<file path="src/rtl/types_pkg.sv">
// Shared pipeline types: instruction word, memory-control bundle and the
// memory-stage handshake state encoding.
package types_pkg;

    typedef logic [15:0] uword;

    typedef struct packed {
        logic mem2r;   // load: writeback takes memory read data
        logic memwr;   // store
    } memc_t;

    typedef enum logic [1:0] {
        IDLE = 2'd0,
        REQ  = 2'd1,
        WAIT = 2'd2,
        DONE = 2'd3
    } memstage_state_t;

    // An instruction touches data memory if it either loads or stores.
    function automatic logic is_mem_op(input memc_t m);
        return m.mem2r || m.memwr;
    endfunction

endpackage

</file>
<file path="src/rtl/mem_stage_pipe_if.sv">
// Data-memory bus: req/gnt request phase plus rvalid read-return phase.
// master = memory stage, slave = data memory.
interface mem_stage_pipe_if #(
    parameter int ADDR_W = 16,
    parameter int DATA_W = 16
);
    logic              mem_req;
    logic              mem_we;
    logic [ADDR_W-1:0] mem_addr;
    logic [DATA_W-1:0] mem_wdata;
    logic              mem_gnt;
    logic              mem_rvalid;
    logic [DATA_W-1:0] mem_rdata;

    modport master (
        output mem_req, mem_we, mem_addr, mem_wdata,
        input  mem_gnt, mem_rvalid, mem_rdata
    );

    modport slave (
        input  mem_req, mem_we, mem_addr, mem_wdata,
        output mem_gnt, mem_rvalid, mem_rdata
    );
endinterface

</file>
<file path="src/rtl/mem_req_fsm.sv">
// Memory-access handshake controller for mem_stage_pipe: owns the
// IDLE/REQ/WAIT/DONE state, the registered req/we bus outputs and, when
// MEM_STAGE_TIMEOUT_EN is defined, the gnt/rvalid timeout counter and the
// sticky mem_err flag.
module mem_req_fsm
    import types_pkg::*;
#(
    parameter int DATA_W  = 16,
    parameter int TIMEOUT = 64
) (
    input  logic              clk,
    input  logic              rst,
    input  logic              halt_sys,
    input  logic              start,      // accepted memory op this cycle
    input  logic              write,      // accepted op is a store
    input  logic              mem_gnt,
    input  logic              mem_rvalid,
    input  logic [DATA_W-1:0] mem_rdata,
    output memstage_state_t   state,
    output logic              mem_req,
    output logic              mem_we,
    output logic              load,       // result registers load this edge
    output logic [DATA_W-1:0] load_data,  // read data to load with it
    output logic              mem_err
);

    logic timeout_hit;

`ifdef MEM_STAGE_TIMEOUT_EN
    localparam int CNT_W = $clog2(TIMEOUT + 1);

    logic [CNT_W-1:0] cnt;
    logic             err_q;

    // Expiry only counts while the awaited response is still missing.
    assign timeout_hit = ((state == REQ && !mem_gnt) || (state == WAIT && !mem_rvalid))
                         && (cnt == CNT_W'(TIMEOUT - 1));

    // Cycle counter: cleared on entry to REQ (from IDLE) and to WAIT (on gnt).
    always_ff @(posedge clk or negedge rst) begin
        if (!rst) begin
            cnt <= '0;
        end else if (state == IDLE || (state == REQ && mem_gnt)) begin
            cnt <= '0;
        end else if (state == REQ || state == WAIT) begin
            cnt <= cnt + CNT_W'(1);
        end
    end

    // Sticky error flag, cleared only by reset.
    always_ff @(posedge clk or negedge rst) begin
        if (!rst) begin
            err_q <= 1'b0;
        end else if (timeout_hit) begin
            err_q <= 1'b1;
        end
    end

    assign mem_err = err_q;
`else
    assign timeout_hit = 1'b0;
    assign mem_err     = 1'b0;
`endif

    // Result-load strobe: every transition into DONE captures the result.
    // NOTE: default assignment first so no path leaves load unassigned (no latch).
    always_comb begin
        load = 1'b0;
        case (state)
            REQ:     load = timeout_hit || (mem_gnt && (mem_we || mem_rvalid));
            WAIT:    load = timeout_hit || mem_rvalid;
            default: load = 1'b0;
        endcase
    end

    // A timed-out read returns zero instead of whatever is on the bus.
    assign load_data = timeout_hit ? '0 : mem_rdata;

    // Handshake state machine with registered req/we outputs.
    // NOTE: non-blocking assignments so every register samples pre-edge values.
    always_ff @(posedge clk or negedge rst) begin
        if (!rst) begin
            state   <= IDLE;
            mem_req <= 1'b0;
            mem_we  <= 1'b0;
        end else begin
            case (state)
                IDLE: begin
                    if (start) begin
                        state   <= REQ;
                        mem_req <= 1'b1;
                        mem_we  <= write;
                    end
                end
                REQ: begin
                    if (timeout_hit) begin
                        state   <= DONE;
                        mem_req <= 1'b0;
                        mem_we  <= 1'b0;
                    end else if (mem_gnt) begin
                        mem_req <= 1'b0;
                        mem_we  <= 1'b0;
                        // Stores never see rvalid; a read may return in the gnt cycle.
                        state   <= (mem_we || mem_rvalid) ? DONE : WAIT;
                    end
                end
                WAIT: begin
                    if (timeout_hit || mem_rvalid) begin
                        state <= DONE;
                    end
                end
                DONE: begin
                    // Halt parks the finished result here until it can be delivered.
                    if (!halt_sys) begin
                        state <= IDLE;
                    end
                end
                default: state <= IDLE;
            endcase
        end
    end

endmodule

</file>
<file path="src/rtl/mem_stage_pipe.sv">
// Pipeline memory-access stage between execute and writeback. Captures the
// execute-stage bundle, runs at most one data-memory access at a time over
// the req/gnt/rvalid bus and presents the writeback bundle with a one-cycle
// out_valid pulse. Optional timeout: define MEM_STAGE_TIMEOUT_EN.
module mem_stage_pipe
    import types_pkg::*;
#(
    parameter int DATA_W  = 16,
    parameter int ADDR_W  = 16,
    parameter int HI_W    = 16,
    parameter int TIMEOUT = 64
) (
    input  logic                   clk,
    input  logic                   rst,
    input  logic                   halt_sys,
    input  logic                   in_valid,
    output logic                   in_ready,
    input  uword                   instruction,
    input  logic [HI_W+DATA_W-1:0] alu,
    input  memc_t                  memc,
    input  logic [DATA_W-1:0]      r1_data,
    input  logic                   r0_en,
    output logic                   out_valid,
    output logic [HI_W+DATA_W-1:0] data,
    output logic [DATA_W-1:0]      r1_data_out,
    output memc_t                  out_memc,
    output logic                   out_r0_en,
    output uword                   instruction_out,
    mem_stage_pipe_if.master       bus,
    output logic                   mem_err
);

    memstage_state_t        state;
    logic                   accept;
    logic                   is_mem;
    logic                   fsm_req;
    logic                   fsm_we;
    logic                   fsm_load;
    logic [DATA_W-1:0]      fsm_data;
    logic                   nonmem_pulse;

    uword                   req_instr;
    logic [HI_W+DATA_W-1:0] req_alu;
    memc_t                  req_memc;
    logic [DATA_W-1:0]      req_r1;
    logic                   req_r0_en;

    assign is_mem   = is_mem_op(memc);
    assign in_ready = rst && (state == IDLE) && !halt_sys;
    assign accept   = in_valid && in_ready;

    mem_req_fsm #(
        .DATA_W  (DATA_W),
        .TIMEOUT (TIMEOUT)
    ) u_fsm (
        .clk        (clk),
        .rst        (rst),
        .halt_sys   (halt_sys),
        .start      (accept && is_mem),
        .write      (memc.memwr),
        .mem_gnt    (bus.mem_gnt),
        .mem_rvalid (bus.mem_rvalid),
        .mem_rdata  (bus.mem_rdata),
        .state      (state),
        .mem_req    (fsm_req),
        .mem_we     (fsm_we),
        .load       (fsm_load),
        .load_data  (fsm_data),
        .mem_err    (mem_err)
    );

    // Address and store data come straight from the request registers, so
    // they stay stable for the whole request phase.
    assign bus.mem_req   = fsm_req;
    assign bus.mem_we    = fsm_we;
    assign bus.mem_addr  = req_alu[ADDR_W-1:0];
    assign bus.mem_wdata = req_r1;

    // Request registers: snapshot of the execute bundle on every accept.
    always_ff @(posedge clk or negedge rst) begin
        if (!rst) begin
            req_instr <= '0;
            req_alu   <= '0;
            req_memc  <= '0;
            req_r1    <= '0;
            req_r0_en <= 1'b0;
        end else if (accept) begin
            req_instr <= instruction;
            req_alu   <= alu;
            req_memc  <= memc;
            req_r1    <= r1_data;
            req_r0_en <= r0_en;
        end
    end

    // Writeback registers: loaded directly on a non-memory accept, or from the
    // request registers when a memory access completes; held otherwise.
    always_ff @(posedge clk or negedge rst) begin
        if (!rst) begin
            data            <= '0;
            r1_data_out     <= '0;
            out_memc        <= '0;
            out_r0_en       <= 1'b0;
            instruction_out <= '0;
            nonmem_pulse    <= 1'b0;
        end else begin
            nonmem_pulse <= accept && !is_mem;
            if (accept && !is_mem) begin
                data            <= alu;
                r1_data_out     <= r1_data;
                out_memc        <= memc;
                out_r0_en       <= r0_en;
                instruction_out <= instruction;
            end else if (fsm_load) begin
                data            <= {req_alu[HI_W+DATA_W-1:DATA_W],
                                    req_memc.mem2r ? fsm_data : req_alu[DATA_W-1:0]};
                r1_data_out     <= req_r1;
                out_memc        <= req_memc;
                out_r0_en       <= req_r0_en;
                instruction_out <= req_instr;
            end
        end
    end

    // Memory results are delivered during DONE unless the system is halted.
    assign out_valid = nonmem_pulse || (state == DONE && !halt_sys);

endmodule

</file>
<file path="src/flat_wrapper.sv">
// flat-port wrapper written by rule: the top's interface ports become plain ports
module mem_stage_pipe_flat import types_pkg::*;
#(
    parameter int DATA_W  = 16,
    parameter int ADDR_W  = 16,
    parameter int HI_W    = 16,
    parameter int TIMEOUT = 64
)
  (clk, rst, halt_sys, in_valid, in_ready, instruction, alu, memc, r1_data, r0_en, out_valid, data, r1_data_out, out_memc, out_r0_en, instruction_out, mem_err, bus_mem_req, bus_mem_we, bus_mem_addr, bus_mem_wdata, bus_mem_gnt, bus_mem_rvalid, bus_mem_rdata);
  mem_stage_pipe_if #(.ADDR_W(ADDR_W), .DATA_W(DATA_W)) bus_i ();
  input  logic clk;
  input  logic rst;
  input  logic halt_sys;
  input  logic in_valid;
  output logic in_ready;
  input  uword instruction;
  input  logic [HI_W+DATA_W-1:0] alu;
  input  memc_t memc;
  input  logic [DATA_W-1:0] r1_data;
  input  logic r0_en;
  output logic out_valid;
  output logic [HI_W+DATA_W-1:0] data;
  output logic [DATA_W-1:0] r1_data_out;
  output memc_t out_memc;
  output logic out_r0_en;
  output uword instruction_out;
  output logic mem_err;
  output wire logic [$bits(bus_i.mem_req)-1:0] bus_mem_req;
  output wire logic [$bits(bus_i.mem_we)-1:0] bus_mem_we;
  output wire logic [$bits(bus_i.mem_addr)-1:0] bus_mem_addr;
  output wire logic [$bits(bus_i.mem_wdata)-1:0] bus_mem_wdata;
  input wire logic [$bits(bus_i.mem_gnt)-1:0] bus_mem_gnt;
  input wire logic [$bits(bus_i.mem_rvalid)-1:0] bus_mem_rvalid;
  input wire logic [$bits(bus_i.mem_rdata)-1:0] bus_mem_rdata;
  assign bus_mem_req = bus_i.mem_req;
  assign bus_mem_we = bus_i.mem_we;
  assign bus_mem_addr = bus_i.mem_addr;
  assign bus_mem_wdata = bus_i.mem_wdata;
  assign bus_i.mem_gnt = bus_mem_gnt;
  assign bus_i.mem_rvalid = bus_mem_rvalid;
  assign bus_i.mem_rdata = bus_mem_rdata;
  mem_stage_pipe #(.DATA_W(DATA_W), .ADDR_W(ADDR_W), .HI_W(HI_W), .TIMEOUT(TIMEOUT)) u_core (.clk(clk), .rst(rst), .halt_sys(halt_sys), .in_valid(in_valid), .in_ready(in_ready), .instruction(instruction), .alu(alu), .memc(memc), .r1_data(r1_data), .r0_en(r0_en), .out_valid(out_valid), .data(data), .r1_data_out(r1_data_out), .out_memc(out_memc), .out_r0_en(out_r0_en), .instruction_out(instruction_out), .bus(bus_i), .mem_err(mem_err));
endmodule
</file>
<file path="config.mk">
export PLATFORM = asap7
export DESIGN_NAME = mem_stage_pipe_flat
export DESIGN_NICKNAME = d
export VERILOG_FILES = /design/src/rtl/types_pkg.sv /design/src/rtl/mem_stage_pipe_if.sv /design/src/rtl/mem_req_fsm.sv /design/src/rtl/mem_stage_pipe.sv /design/src/flat_wrapper.sv
export SDC_FILE = /design/constraint.sdc
export NUM_CORES = 1
export LEC_CHECK = 0
export ABC_AREA = 1
export CAP_MARGIN = 20
export CELL_PAD_IN_SITES_DETAIL_PLACEMENT = 1
export CELL_PAD_IN_SITES_GLOBAL_PLACEMENT = 1
export CORE_MARGIN = 1.5
export CORE_UTILIZATION = 45
export CORNER = BC
export DETAILED_ROUTE_END_ITERATION = 10
export DONT_BUFFER_PORTS = 1
export PLACE_DENSITY_LB_ADDON = 0.1
export SLEW_MARGIN = 0
export SYNTH_ARGS = -nofsm -noshare
export SYNTH_HDL_FRONTEND = slang
export SYNTH_SLANG_ARGS = --single-unit
export TNS_END_PERCENT = 20
</file>
<file path="constraint.sdc">
# times in ps, capacitances in fF
create_clock -name clk -period 200 [get_ports clk]
set_clock_uncertainty 20 [all_clocks]
set_input_delay 30 -clock clk [delete_from_list [all_inputs] [get_ports clk]]
set_output_delay 30 -clock clk [all_outputs]
set_load 5 [all_outputs]
</file>
==> out/results.md, run 1 <==
### Status
* negative hold slack, negative setup slack — violated checks
* complete, but fails checks — run status

### Detailed routing
* 6.45 — ratio of routed vias to standard cells
* 3.79 mm — final wirelength
* 0 — antenna violation net count after detailed routing
* 223 — detailed router's first-iteration violation count
* 9,957 — total via count in the routed design
* 2.45 um — final routed wire length divided by cell count
* 0 — drc violations
* 4 — first-pass detailed-route iteration total

### CTS
* 11 ps — clock input transition at the sequential cells of the worst setup and hold paths
* 17 — total clock buffers created by CTS
* 62 ps — clock latency on the worst-skew pair
* BUFx4_ASAP7_75t_R — library cell used as clock root buffer
* 4 — maximum level of the CTS H-tree
* 139 — total clock sinks
* 2 — buffers from clock root to sink, at most
* built — TritonCTS clock tree

### Critical path
* 9 — path length in cells of the critical path
* 4 — buffering stage count on the worst path with inverters included
* buffers and inverters — category of cells accounting for the largest share of critical-path delay
* BUFx3 -> BUFx6f -> NOR2x2 -> NAND2x2 -> AOI21x1 -> BUFx3 -> BUFx6f -> AOI22x1 -> NAND2x1 — cell-by-cell trace of the critical path
* register — critical path capture point type
* 227 ps — CP Data Required Time
* reg2reg — class of the most critical setup path
* DFFASRHQNx1_ASAP7_75t_R — Worst path slowest cell
* 53 ps — slowest cell delay on critical path
* register — startpoint type of the worst setup path
* 9 — depth of the worst register-to-register path
* 7 — critical-path maximum fanout
* 254 ps — arrival time at the worst endpoint

### Finish
* 0 — antenna diode count
* BUFx2_ASAP7_75t_R, INVx1_ASAP7_75t_R, DFFASRHQNx1_ASAP7_75t_R, TIEHIx1_ASAP7_75t_R, NAND2x1_ASAP7_75t_R — commonest cells after routing, fill and taps aside
* 163 um2 — post-layout instance area
* BUFx2_ASAP7_75t_R — commonest non-fill, non-tap cell in the layout
* 47.3% — synthesis-to-finish area growth
* 1,507 — number of nets in the layout
* 39.9% — layout cell share with drive strength beyond 1

### Power and ir drop
* 41,400 nW/um2 — Cell Pwr Density
* 87.8 nW — Leakage
* 0.00675 W — total power
* 12.1 mV — worst IR drop on VDD

### Synthesis
* 24.4% — post-synthesis simple-gate area fraction
* 0% — Adder-Cell Fraction of Synth Area
* 139 — flops & latches, synth
* DFFASRHQNx1_ASAP7_75t_R — top flip-flop cell by instance count after synthesis
* 16.6% — area fraction in compound gates after synthesis
* 1 — YS warnings
* simple AND/OR/NAND/NOR gates — largest family of logic cells by synthesized area
* 0% — fraction of synthesized cell area in xor and xnor cells
* 806 — gate count of the mapped netlist
* 100% — share of synthesized registers carrying an async set or reset
* 21 — number of distinct library cell variants in the gate-level netlist after synthesis
* 47.7% — sequential cell area fraction in the yosys report
* 111 um2 — synthesized area
* 0.137 um2 — average cell area after synthesis

### Worst hold path
* in2reg — class of the tightest hold or removal check
* 5 — depth of the worst hold-timing path

### Floorplan
* 193 — number of top-level design ports
* 18.7 um — Die Ht
* 349 um2 — area enclosed by the die boundary
* 18.7 um — Die X-Extent
* 57 — Std-Cell Rows
* 45.9% — effective utilization at floorplan
* 241 um2 — total core area

### Timing
* -1796 ps — Setup Total Neg Slack
* 32.6% — relative slew slack
* -11.9 ps — worst slack on hold paths
* 113% — share of the cycle needed by the critical path after routing
* 1 — number of hold violations in the final report
* 0 — fin. max-slew vios
* -26.8 ps — crit path setup slack, layout
* 216 ps — slew at the pin closest to its max-slew limit
* 4.41 GHz — timing-limited maximum frequency
* 227 ps — minimum clock period after layout
* true — setup repair after global routing missed its margin
* 128 — # setup viols final

### Place
* -29.2 ps — setup slack after placement
* 0 — count of buffers inserted at the top-level ports
* 0.581 — final estimated routing congestion in global placement
* 2.00 mm — DPL Wire Length
* 123 um2 — placed cell areas

### GRT
* 4.66 mm — wire length of the first global-routing pass
* 8,577 — vias in the first global route
* 0 — total global routing overflow
* 82 — pin count of the biggest net entering global routing
* 10.5% — GRT Overall Usage

### Job
* 0 — total of max-cap violations

[final cells by class]
type,count,area (um2)
tie,140,6.12
fill,1965,78.1
tap,114,3.32
timing repair inverter,1,0.0583
multi-input combinational,442,46.3
clock buffer,19,3.67
inverter,161,7.14
clock inverter,12,1.08
timing repair buffer,516,42.5
sequential,139,52.7
[where the power goes]
| part | switching [W] | total (W) | internal (W) |
|---|---|---|---|
| registers | 0.000363 | 0.00215 | 0.00179 |
| logic | 0.00220 | 0.00356 | 0.00136 |
| clock network | 0.000486 | 0.00103 | 0.000549 |
[state kept, by name, summed over array words and instances (netlist names)]
register,cells
u_core.bus.mem_wdata,16
u_core.nonmem_pulse,1
u_core.data,32
u_core.u_fsm.mem_we,1
u_core.req_memc,2
u_core.req_alu,32
u_core.req_instr,16
u_core.r1_data_out,16
u_core.out_memc,2
u_core.u_fsm.mem_req,1
u_core.out_r0_en,1
u_core.u_fsm.state,2
u_core.req_r0_en,1
u_core.instruction_out,16
[worst register-to-register path, delay by kind of cell (launching register included)]
kind / cells / stage delay [ps]
AO/OA/AOI/OAI: 2 / 32
buffers and inverters: 4 / 80
flip-flops: 1 / 53
AND/OR/NAND/NOR: 3 / 29
[stage by stage]
| stage | hold slack (ps) | util, % | std cells |
|---|---|---|---|
| finish | -11.9 | 67.6 | 1544 |
| floorplan | -6.90 | - | 944 |
| detailed placement | 0.948 | 51.1 | 1072 |
| CTS | -39.8 | 61.1 | 1336 |
| global placement | 0.945 | 51.1 | 1072 |
| global route | -14.6 | 67.6 | 1544 |
[repair_timing]
action | 4_1_cts | 5_1_grt
setup buffers | 6 | 1
gates cloned | 3 | 2
endpoints found under the hold margin | 278 | 120
setup endpoints to repair | 130 | 137
hold buffers | 224 | 205
pin swaps | 40 | 6
[worst paths after layout]
kind	startpoint	to	slack, ps
hold reg to reg	u_core.req_memc[0]	u_core.out_memc[0]	18
setup reg to reg	u_core.u_fsm.state[1]	u_core.r1_data_out[3]	-27
max in group asynchronous	rst	u_core.instruction_out[12]	49
setup / recovery	u_core.u_fsm.state[1]	u_core.r1_data_out[3]	-27
min in group asynchronous	rst	u_core.req_alu[30]	8
hold / removal	bus_mem_rvalid	u_core.u_fsm.state[1]	-12
[Yosys cell counts, types with 2 or more instances]
library cell	instances	area, um2
INVx1_ASAP7_75t_R	160	7.00
DFFASRHQNx1_ASAP7_75t_R	139	52.7
NAND2x1_ASAP7_75t_R	122	10.7
NOR2x1_ASAP7_75t_R	109	9.54
AO21x1_ASAP7_75t_R	88	7.70
BUFx2_ASAP7_75t_R	46	3.35
AOI22x1_ASAP7_75t_R	40	5.83
NAND3x1_ASAP7_75t_R	35	5.61
OAI21x1_ASAP7_75t_R	33	3.85
BUFx3_ASAP7_75t_R	12	1.05
OAI22x1_ASAP7_75t_R	5	0.729
BUFx12f_ASAP7_75t_R	3	0.787
NAND2x2_ASAP7_75t_R	3	0.437
NOR3x1_ASAP7_75t_R	3	0.481
NOR2x2_ASAP7_75t_R	2	0.292
[cells by family (layout without fill, tap and decap cells)]
group,Yosys count,after routing
AND/OR/NAND/NOR,274,274
buffers and inverters,223,709
AO/OA/AOI/OAI,168,168
flip-flops,139,139
other,2,140
[per-layer routing]
layer	wire, um	vias up	track usage [%]
M1	-	3538	-
M7	0	-	0
M4	389	153	4.42
M5	185	0	2.60
M6	0	0	0
M2	1180	5530	21.2
M3	2030	736	22.9
(Power assumes the default switching activity.)
==> inputs of run 2 (changes only) <==
--- a/config.mk
+++ b/config.mk
@@ -6,16 +6,16 @@
 export NUM_CORES = 1
 export LEC_CHECK = 0
 export ABC_AREA = 1
+export BUFFER_PORTS_ARGS = -buffer_cell BUFx4_ASAP7_75t_R
 export CAP_MARGIN = 20
 export CELL_PAD_IN_SITES_DETAIL_PLACEMENT = 1
 export CELL_PAD_IN_SITES_GLOBAL_PLACEMENT = 1
 export CORE_MARGIN = 1.5
-export CORE_UTILIZATION = 45
+export CORE_UTILIZATION = 39
 export CORNER = BC
 export DETAILED_ROUTE_END_ITERATION = 10
-export DONT_BUFFER_PORTS = 1
 export PLACE_DENSITY_LB_ADDON = 0.1
-export SLEW_MARGIN = 0
+export SETUP_SLACK_MARGIN = 2.0
 export SYNTH_ARGS = -nofsm -noshare
 export SYNTH_HDL_FRONTEND = slang
 export SYNTH_SLANG_ARGS = --single-unit
==> out/results.md, run 2 (synthesis gave the netlist of run 1 again) <==
### Floorplan
* 61 — Std-Cell Rows
* 193 — number of top-level design ports
* 19.8 um — Die Ht
* 277 um2 — total core area
* 394 um2 — area enclosed by the die boundary
* 40.0% — effective utilization at floorplan
* 19.8 um — Die X-Extent

### CTS
* 63 ps — clock latency on the worst-skew pair
* built — TritonCTS clock tree
* 139 — total clock sinks
* 13 ps — clock input transition at the sequential cells of the worst setup and hold paths
* 4 — maximum level of the CTS H-tree
* BUFx4_ASAP7_75t_R — library cell used as clock root buffer
* 2 — buffers from clock root to sink, at most
* 17 — total clock buffers created by CTS

### Critical path
* reg2reg — class of the most critical setup path
* NAND2x2 -> NOR2x2 -> BUFx6f -> NAND3x2 -> NAND2x2 -> INVx5 -> BUFx6f -> BUFx12f -> NAND2x2 -> NAND2x1 — cell-by-cell trace of the critical path
* register — startpoint type of the worst setup path
* 55 ps — slowest cell delay on critical path
* 5 — critical-path maximum fanout
* NAND2x2_ASAP7_75t_R — Most Frequent Cell on Critical Path
* 260 ps — arrival time at the worst endpoint
* register — critical path capture point type
* -33 ps — worst-case register-to-register setup slack
* DFFASRHQNx1_ASAP7_75t_R — Worst path slowest cell
* 227 ps — CP Data Required Time

### Finish
* BUFx2_ASAP7_75t_R, BUFx4_ASAP7_75t_R, DFFASRHQNx1_ASAP7_75t_R, TIEHIx1_ASAP7_75t_R, INVx1_ASAP7_75t_R — commonest cells after routing, fill and taps aside
* u_core.data: 32 flops, u_core.req_alu: 32 flops — largest registers ranked by flip-flop count
* 2,152 — fillers
* 0 — antenna diode count
* 52.7 um2 — Seq. cell area
* 1,582 — number of nets in the layout
* 47.9 um2 — area of combinational cells with multiple inputs
* BUFx2_ASAP7_75t_R — commonest non-fill, non-tap cell in the layout
* 63.3% — synthesis-to-finish area growth
* 47.1% — layout cell share with drive strength beyond 1
* 181 um2 — post-layout instance area

### Power and ir drop
* 12.8 mV — worst IR drop on VDD
* 41.7% — sw frac
* 0.00764 W — total power
* 56.9% — fraction of power consumed by combinational cells
* 14.6% — clock network fraction of total power
* 106 nW — Leakage
* 0.00445 W — total internal power
* 0.00319 W — switching power of the nets
* 42,300 nW/um2 — Cell Pwr Density
* 28.5% — proportion of power drawn by flip-flops and latches

### Status
* negative setup slack — violated checks
* complete, but fails checks — run status

### Place
* 143 um2 — placed cell areas
* 0.536 — final estimated routing congestion in global placement
* 2.03 mm — DPL Wire Length
* 191 — count of buffers inserted at the top-level ports

### Timing
* -2726 ps — Setup Total Neg Slack
* 0 — fin. max-slew vios
* 47.1% — relative slew slack
* 169 ps — slew at the pin closest to its max-slew limit
* 233 ps — minimum clock period after layout
* 137 — # setup viols final
* true — setup repair after global routing missed its margin
* 2.46 ps — worst slack on hold paths
* 4.29 GHz — timing-limited maximum frequency
* 116% — share of the cycle needed by the critical path after routing
* -32.9 ps — crit path setup slack, layout
* 0 — number of hold violations in the final report

### GRT
* 9,722 — vias in the first global route
* 82 — pin count of the biggest net entering global routing
* 5.27 mm — wire length of the first global-routing pass
* 10.7% — GRT Overall Usage
* 0 — total global routing overflow

### Detailed routing
* 9,806 — total via count in the routed design
* 148 — detailed router's first-iteration violation count
* 6.02 — ratio of routed vias to standard cells
* 0 — antenna violation net count after detailed routing
* 2.19 um — final routed wire length divided by cell count
* 0 — drc violations
* 3.57 mm — final wirelength
* 4 — first-pass detailed-route iteration total

### Job
* 0 — total of max-cap violations

### Worst hold path
* in2reg — class of the tightest hold or removal check

-- run 2: final timing paths --
path | startpoint | end | cells after the start
worst max-delay path | u_core.u_fsm.state[1] | u_core.data[15] | 10
worst max register to register | u_core.u_fsm.state[1] | u_core.data[15] | 10
worst min register to register | u_core.req_memc[0] | u_core.out_memc[0] | 1
max in group asynchronous | rst | u_core.req_alu[9] | 5
worst min-delay path | bus_mem_rdata[5] | u_core.data[5] | 7
min in group asynchronous | rst | u_core.r1_data_out[5] | 5
-- run 2: through the flow --
stage / worst slack (ps) / util, % / cells
after floorplan: -18.2 / - / 944
after global placement: -15.3 / 51.5 / 1268
after detailed placement: -14.8 / 51.5 / 1268
after CTS: -32.4 / 63.4 / 1598
after global routing: -38.1 / 65.3 / 1628
final: -32.9 / 65.3 / 1628
-- run 2: area by class of cell --
cell class | count | area share [%]
Timing Repair Buffer | 591 | 31.7
Sequential cell | 139 | 29.2
Multi-Input combinational cell | 442 | 26.6
Inverter | 161 | 4.26
Tie cell | 140 | 3.39
Clock buffer | 21 | 2.38
Tap cell | 122 | 1.97
Clock inverter | 11 | 0.541
Timing Repair inverter | 1 | 0.0484
-- run 2: timing repair --
item                                    CTS  global route
endpoints found under the setup margin  156           196
pin swaps                                66            39
cloned                                   12             0
hold buffers                            267            29
resized for setup                       121           106
setup buffers                            20             6
endpoints found under the hold margin   217            35
-- run 2: power by group through the flow --
| stage | Sequential [W] | Combinational [W] | Clock (W) |
|---|---|---|---|
| 5_1_grt | 0.00220 | 0.00451 | 0.00116 |
| 3_3_place_gp | 0.00214 | 0.00365 | 0 |
| 6_report | 0.00217 | 0.00434 | 0.00112 |
| 3_5_place_dp | 0.00215 | 0.00367 | 0 |
| 4_1_cts | 0.00213 | 0.00413 | 0.00112 |
| 2_1_floorplan | 0.00209 | 0.00264 | 0 |
-- run 2: metal layers --
layer  share of wire (%)  vias up  track usage [%]  wire length (um)
M6                     0        0                0                 0
M3                    52      534             22.6              1850
M4                   8.6      138             3.51               308
M7                     0        -                0                 0
M1                     -     3688                -                 -
M2                    35     5446             22.6              1260
M5                   4.6        0             3.34               164
-- run 2: critical path: cells and delay by family (launching register included) --
family	cells	cell delay, ps
flip-flops	1	55
buffers and inverters	4	58
AND/OR/NAND/NOR	6	76
==> inputs of run 3 (changes only) <==
--- a/config.mk
+++ b/config.mk
@@ -15,6 +15,7 @@
 export CORNER = BC
 export DETAILED_ROUTE_END_ITERATION = 10
 export PLACE_DENSITY_LB_ADDON = 0.1
+export REMOVE_ABC_BUFFERS = 1
 export SETUP_SLACK_MARGIN = 2.0
 export SYNTH_ARGS = -nofsm -noshare
 export SYNTH_HDL_FRONTEND = slang
==> out/results.md, run 3 (synthesis gave the netlist of run 1 again) <==
### Critical path
* 56 ps — slowest cell delay on critical path
* 9 — path length in cells of the critical path
* OAI21x1_ASAP7_75t_R — Most Frequent Cell on Critical Path
* u_core.out_r0_en — destination of the critical timing path
* reg2reg — class of the most critical setup path
* u_core.u_fsm.state[1] — worst flop-to-flop path startpoint
* 226 ps — CP Data Required Time
* 24 — critical-path maximum fanout
* -34 ps — worst-case register-to-register setup slack
* DFFASRHQNx1_ASAP7_75t_R — Worst path slowest cell
* 4 — buffering stage count on the worst path with inverters included
* u_core.out_r0_en — endpoint of the worst register-to-register path
* buffers and inverters — category of cells accounting for the largest share of critical-path delay
* 260 ps — arrival time at the worst endpoint
* 9 — depth of the worst register-to-register path
* BUFx3 -> INVx3 -> NOR3x1 -> OAI21x1 -> BUFx6f -> BUFx12f -> NOR2x1 -> OAI21x1 -> NAND2x1 — cell-by-cell trace of the critical path
* register — startpoint type of the worst setup path
* u_core.u_fsm.state[1] — Critical Path Source
* register — critical path capture point type

### Power and ir drop
* 42.0% — sw frac
* 12.0 mV — worst IR drop on VDD
* 28.9% — proportion of power drawn by flip-flops and latches
* 0.00744 W — total power
* 0.00432 W — total internal power
* 102 nW — Leakage
* 14.2% — clock network fraction of total power
* 56.9% — fraction of power consumed by combinational cells
* 0.00312 W — switching power of the nets
* 42,200 nW/um2 — Cell Pwr Density

### GRT
* 88 — pin count of the biggest net entering global routing
* 0 — total global routing overflow
* 5.03 mm — wire length of the first global-routing pass
* 9,461 — vias in the first global route
* 10.0% — GRT Overall Usage

### Floorplan
* 193 — number of top-level design ports
* 61 — Std-Cell Rows
* 277 um2 — total core area
* 40.0% — effective utilization at floorplan
* 19.8 um — Die X-Extent
* 19.8 um — Die Ht
* 394 um2 — area enclosed by the die boundary

### Finish
* 1,544 — number of nets in the layout
* 2,163 — fillers
* BUFx2_ASAP7_75t_R — commonest non-fill, non-tap cell in the layout
* 1,590 — final std cells w/o fill
* u_core.data: 32 flops, u_core.req_alu: 32 flops — largest registers ranked by flip-flop count
* 43.6% — layout cell share with drive strength beyond 1
* 63.8% — post-layout utilization of the core
* 59.6% — synthesis-to-finish area growth
* 0 — antenna diode count
* BUFx2_ASAP7_75t_R, BUFx4_ASAP7_75t_R, INVx1_ASAP7_75t_R — commonest cells after routing, fill and taps aside

### Detailed routing
* 0 — antenna violation net count after detailed routing
* 6 — first-pass detailed-route iteration total
* 2.12 um — final routed wire length divided by cell count
* 6.06 — ratio of routed vias to standard cells
* 9,629 — total via count in the routed design
* 3.36 mm — final wirelength
* 0 — drc violations
* 164 — detailed router's first-iteration violation count

### Worst hold path
* in2async — class of the tightest hold or removal check

### CTS
* 2 — buffers from clock root to sink, at most
* 17 — total clock buffers created by CTS
* built — TritonCTS clock tree
* BUFx4_ASAP7_75t_R — library cell used as clock root buffer
* 4 — maximum level of the CTS H-tree
* 63 ps — clock latency on the worst-skew pair
* 139 — total clock sinks
* 14 ps — clock input transition at the sequential cells of the worst setup and hold paths

### Timing
* 135 — # setup viols final
* 1 — number of hold violations in the final report
* 117% — share of the cycle needed by the critical path after routing
* 9.98% — relative slew slack
* 234 ps — minimum clock period after layout
* 288 ps — slew at the pin closest to its max-slew limit
* 4.27 GHz — timing-limited maximum frequency
* true — setup repair after global routing missed its margin
* 0 — fin. max-slew vios
* -1.38 ps — worst slack on hold paths
* -34.0 ps — crit path setup slack, layout

### Job
* 0 — total of max-cap violations

### Place
* 0.538 — final estimated routing congestion in global placement
* -17.7 ps — setup slack after placement
* 191 — count of buffers inserted at the top-level ports
* 1,261 — dpl cells
* 1.97 mm — DPL Wire Length

### Status
* complete, but fails checks — run status
* negative hold slack, negative setup slack — violated checks

-- run 3: cell types whose count changed in the layout (fill, tap and decap cells not counted), moves of 13 or more --
cell	previous run	this run
NAND2x2_ASAP7_75t_R	34	21
BUFx2_ASAP7_75t_R	298	270
NAND2x1_ASAP7_75t_R	91	104
INVx1_ASAP7_75t_R	120	140
BUFx6f_ASAP7_75t_R	68	48
INVx2_ASAP7_75t_R	39	19
-- run 3: timing repair --
action / CTS / global route
setup endpoints to repair: 135 / 175
gates resized for setup: 67 / 89
hold buffers: 263 / 7
setup buffers: 12 / 8
endpoints found under the hold margin: 175 / 20
pin swaps: 27 / 32
gates cloned: 6 / 3
-- run 3: metal layers --
layer  share of wire [%]  wire length, um  vias to the layer above  track usage [%]
M7                     0                0                        -                0
M4                   9.0              303                      125             3.12
M1                     -                -                     3613                -
M6                     0                0                        0                0
M5                   4.3              143                        0             2.96
M2                    37             1240                     5339             22.2
M3                    50             1670                      552             20.8
-- run 3: how the worst min path moves through the flow --
| stage | start | endpoint | slack [ps] | depth (start not counted) |
|---|---|---|---|---|
| after floorplan | rst | u_core.bus.mem_wdata[0] | -7 | 0 |
| after global placement | u_core.out_memc[0] | u_core.out_memc[0] | 18 | 1 |
| after detailed placement | u_core.out_memc[0] | u_core.out_memc[0] | 18 | 1 |
| after CTS | alu[14] | u_core.req_alu[14] | -10 | 4 |
| after global routing | rst | u_core.req_alu[5] | -2 | 5 |
| final | rst | u_core.req_alu[5] | -1 | 5 |
-- run 3: worst register-to-register path, stage delays in order (launching register included) --
cell                     delay, ps
DFFASRHQNx1_ASAP7_75t_R         56
BUFx3_ASAP7_75t_R               21
INVx3_ASAP7_75t_R                7
NOR3x1_ASAP7_75t_R              12
OAI21x1_ASAP7_75t_R             15
BUFx6f_ASAP7_75t_R              18
BUFx12f_ASAP7_75t_R             17
NOR2x1_ASAP7_75t_R              31
OAI21x1_ASAP7_75t_R              9
NAND2x1_ASAP7_75t_R             11
-- run 3: power groups by stage --
stage / Sequential [W] / Combinational, W / Clock, W
3_3_place_gp: 0.00213 / 0.00364 / 0
5_1_grt: 0.00217 / 0.00440 / 0.00110
3_5_place_dp: 0.00214 / 0.00365 / 0
4_1_cts: 0.00212 / 0.00404 / 0.00107
6_report: 0.00215 / 0.00424 / 0.00106
2_1_floorplan: 0.00213 / 0.00254 / 0
-- run 3: cell type report --
class / instances / area, um2 / area share [%]
well taps: 122 / 3.56 / 2.02
repair inverters: 1 / 0.0875 / 0.0496
flip-flops and latches: 139 / 52.7 / 29.9
repair buffers: 553 / 54.1 / 30.6
clock inverters: 13 / 1.69 / 0.958
clock buffers: 19 / 3.67 / 2.08
inverters: 161 / 7.41 / 4.20
tie cells: 140 / 6.12 / 3.47
multi-input cells: 442 / 47.2 / 26.7
-- run 3: per-stage QoR --
step / TNS, ps / instance area (um2)
2_1_floorplan: -43242 / 111
3_3_place_gp: -1337 / 142
3_5_place_dp: -1432 / 142
4_1_cts: -1988 / 172
5_1_grt: -3692 / 176
6_report: -2955 / 176
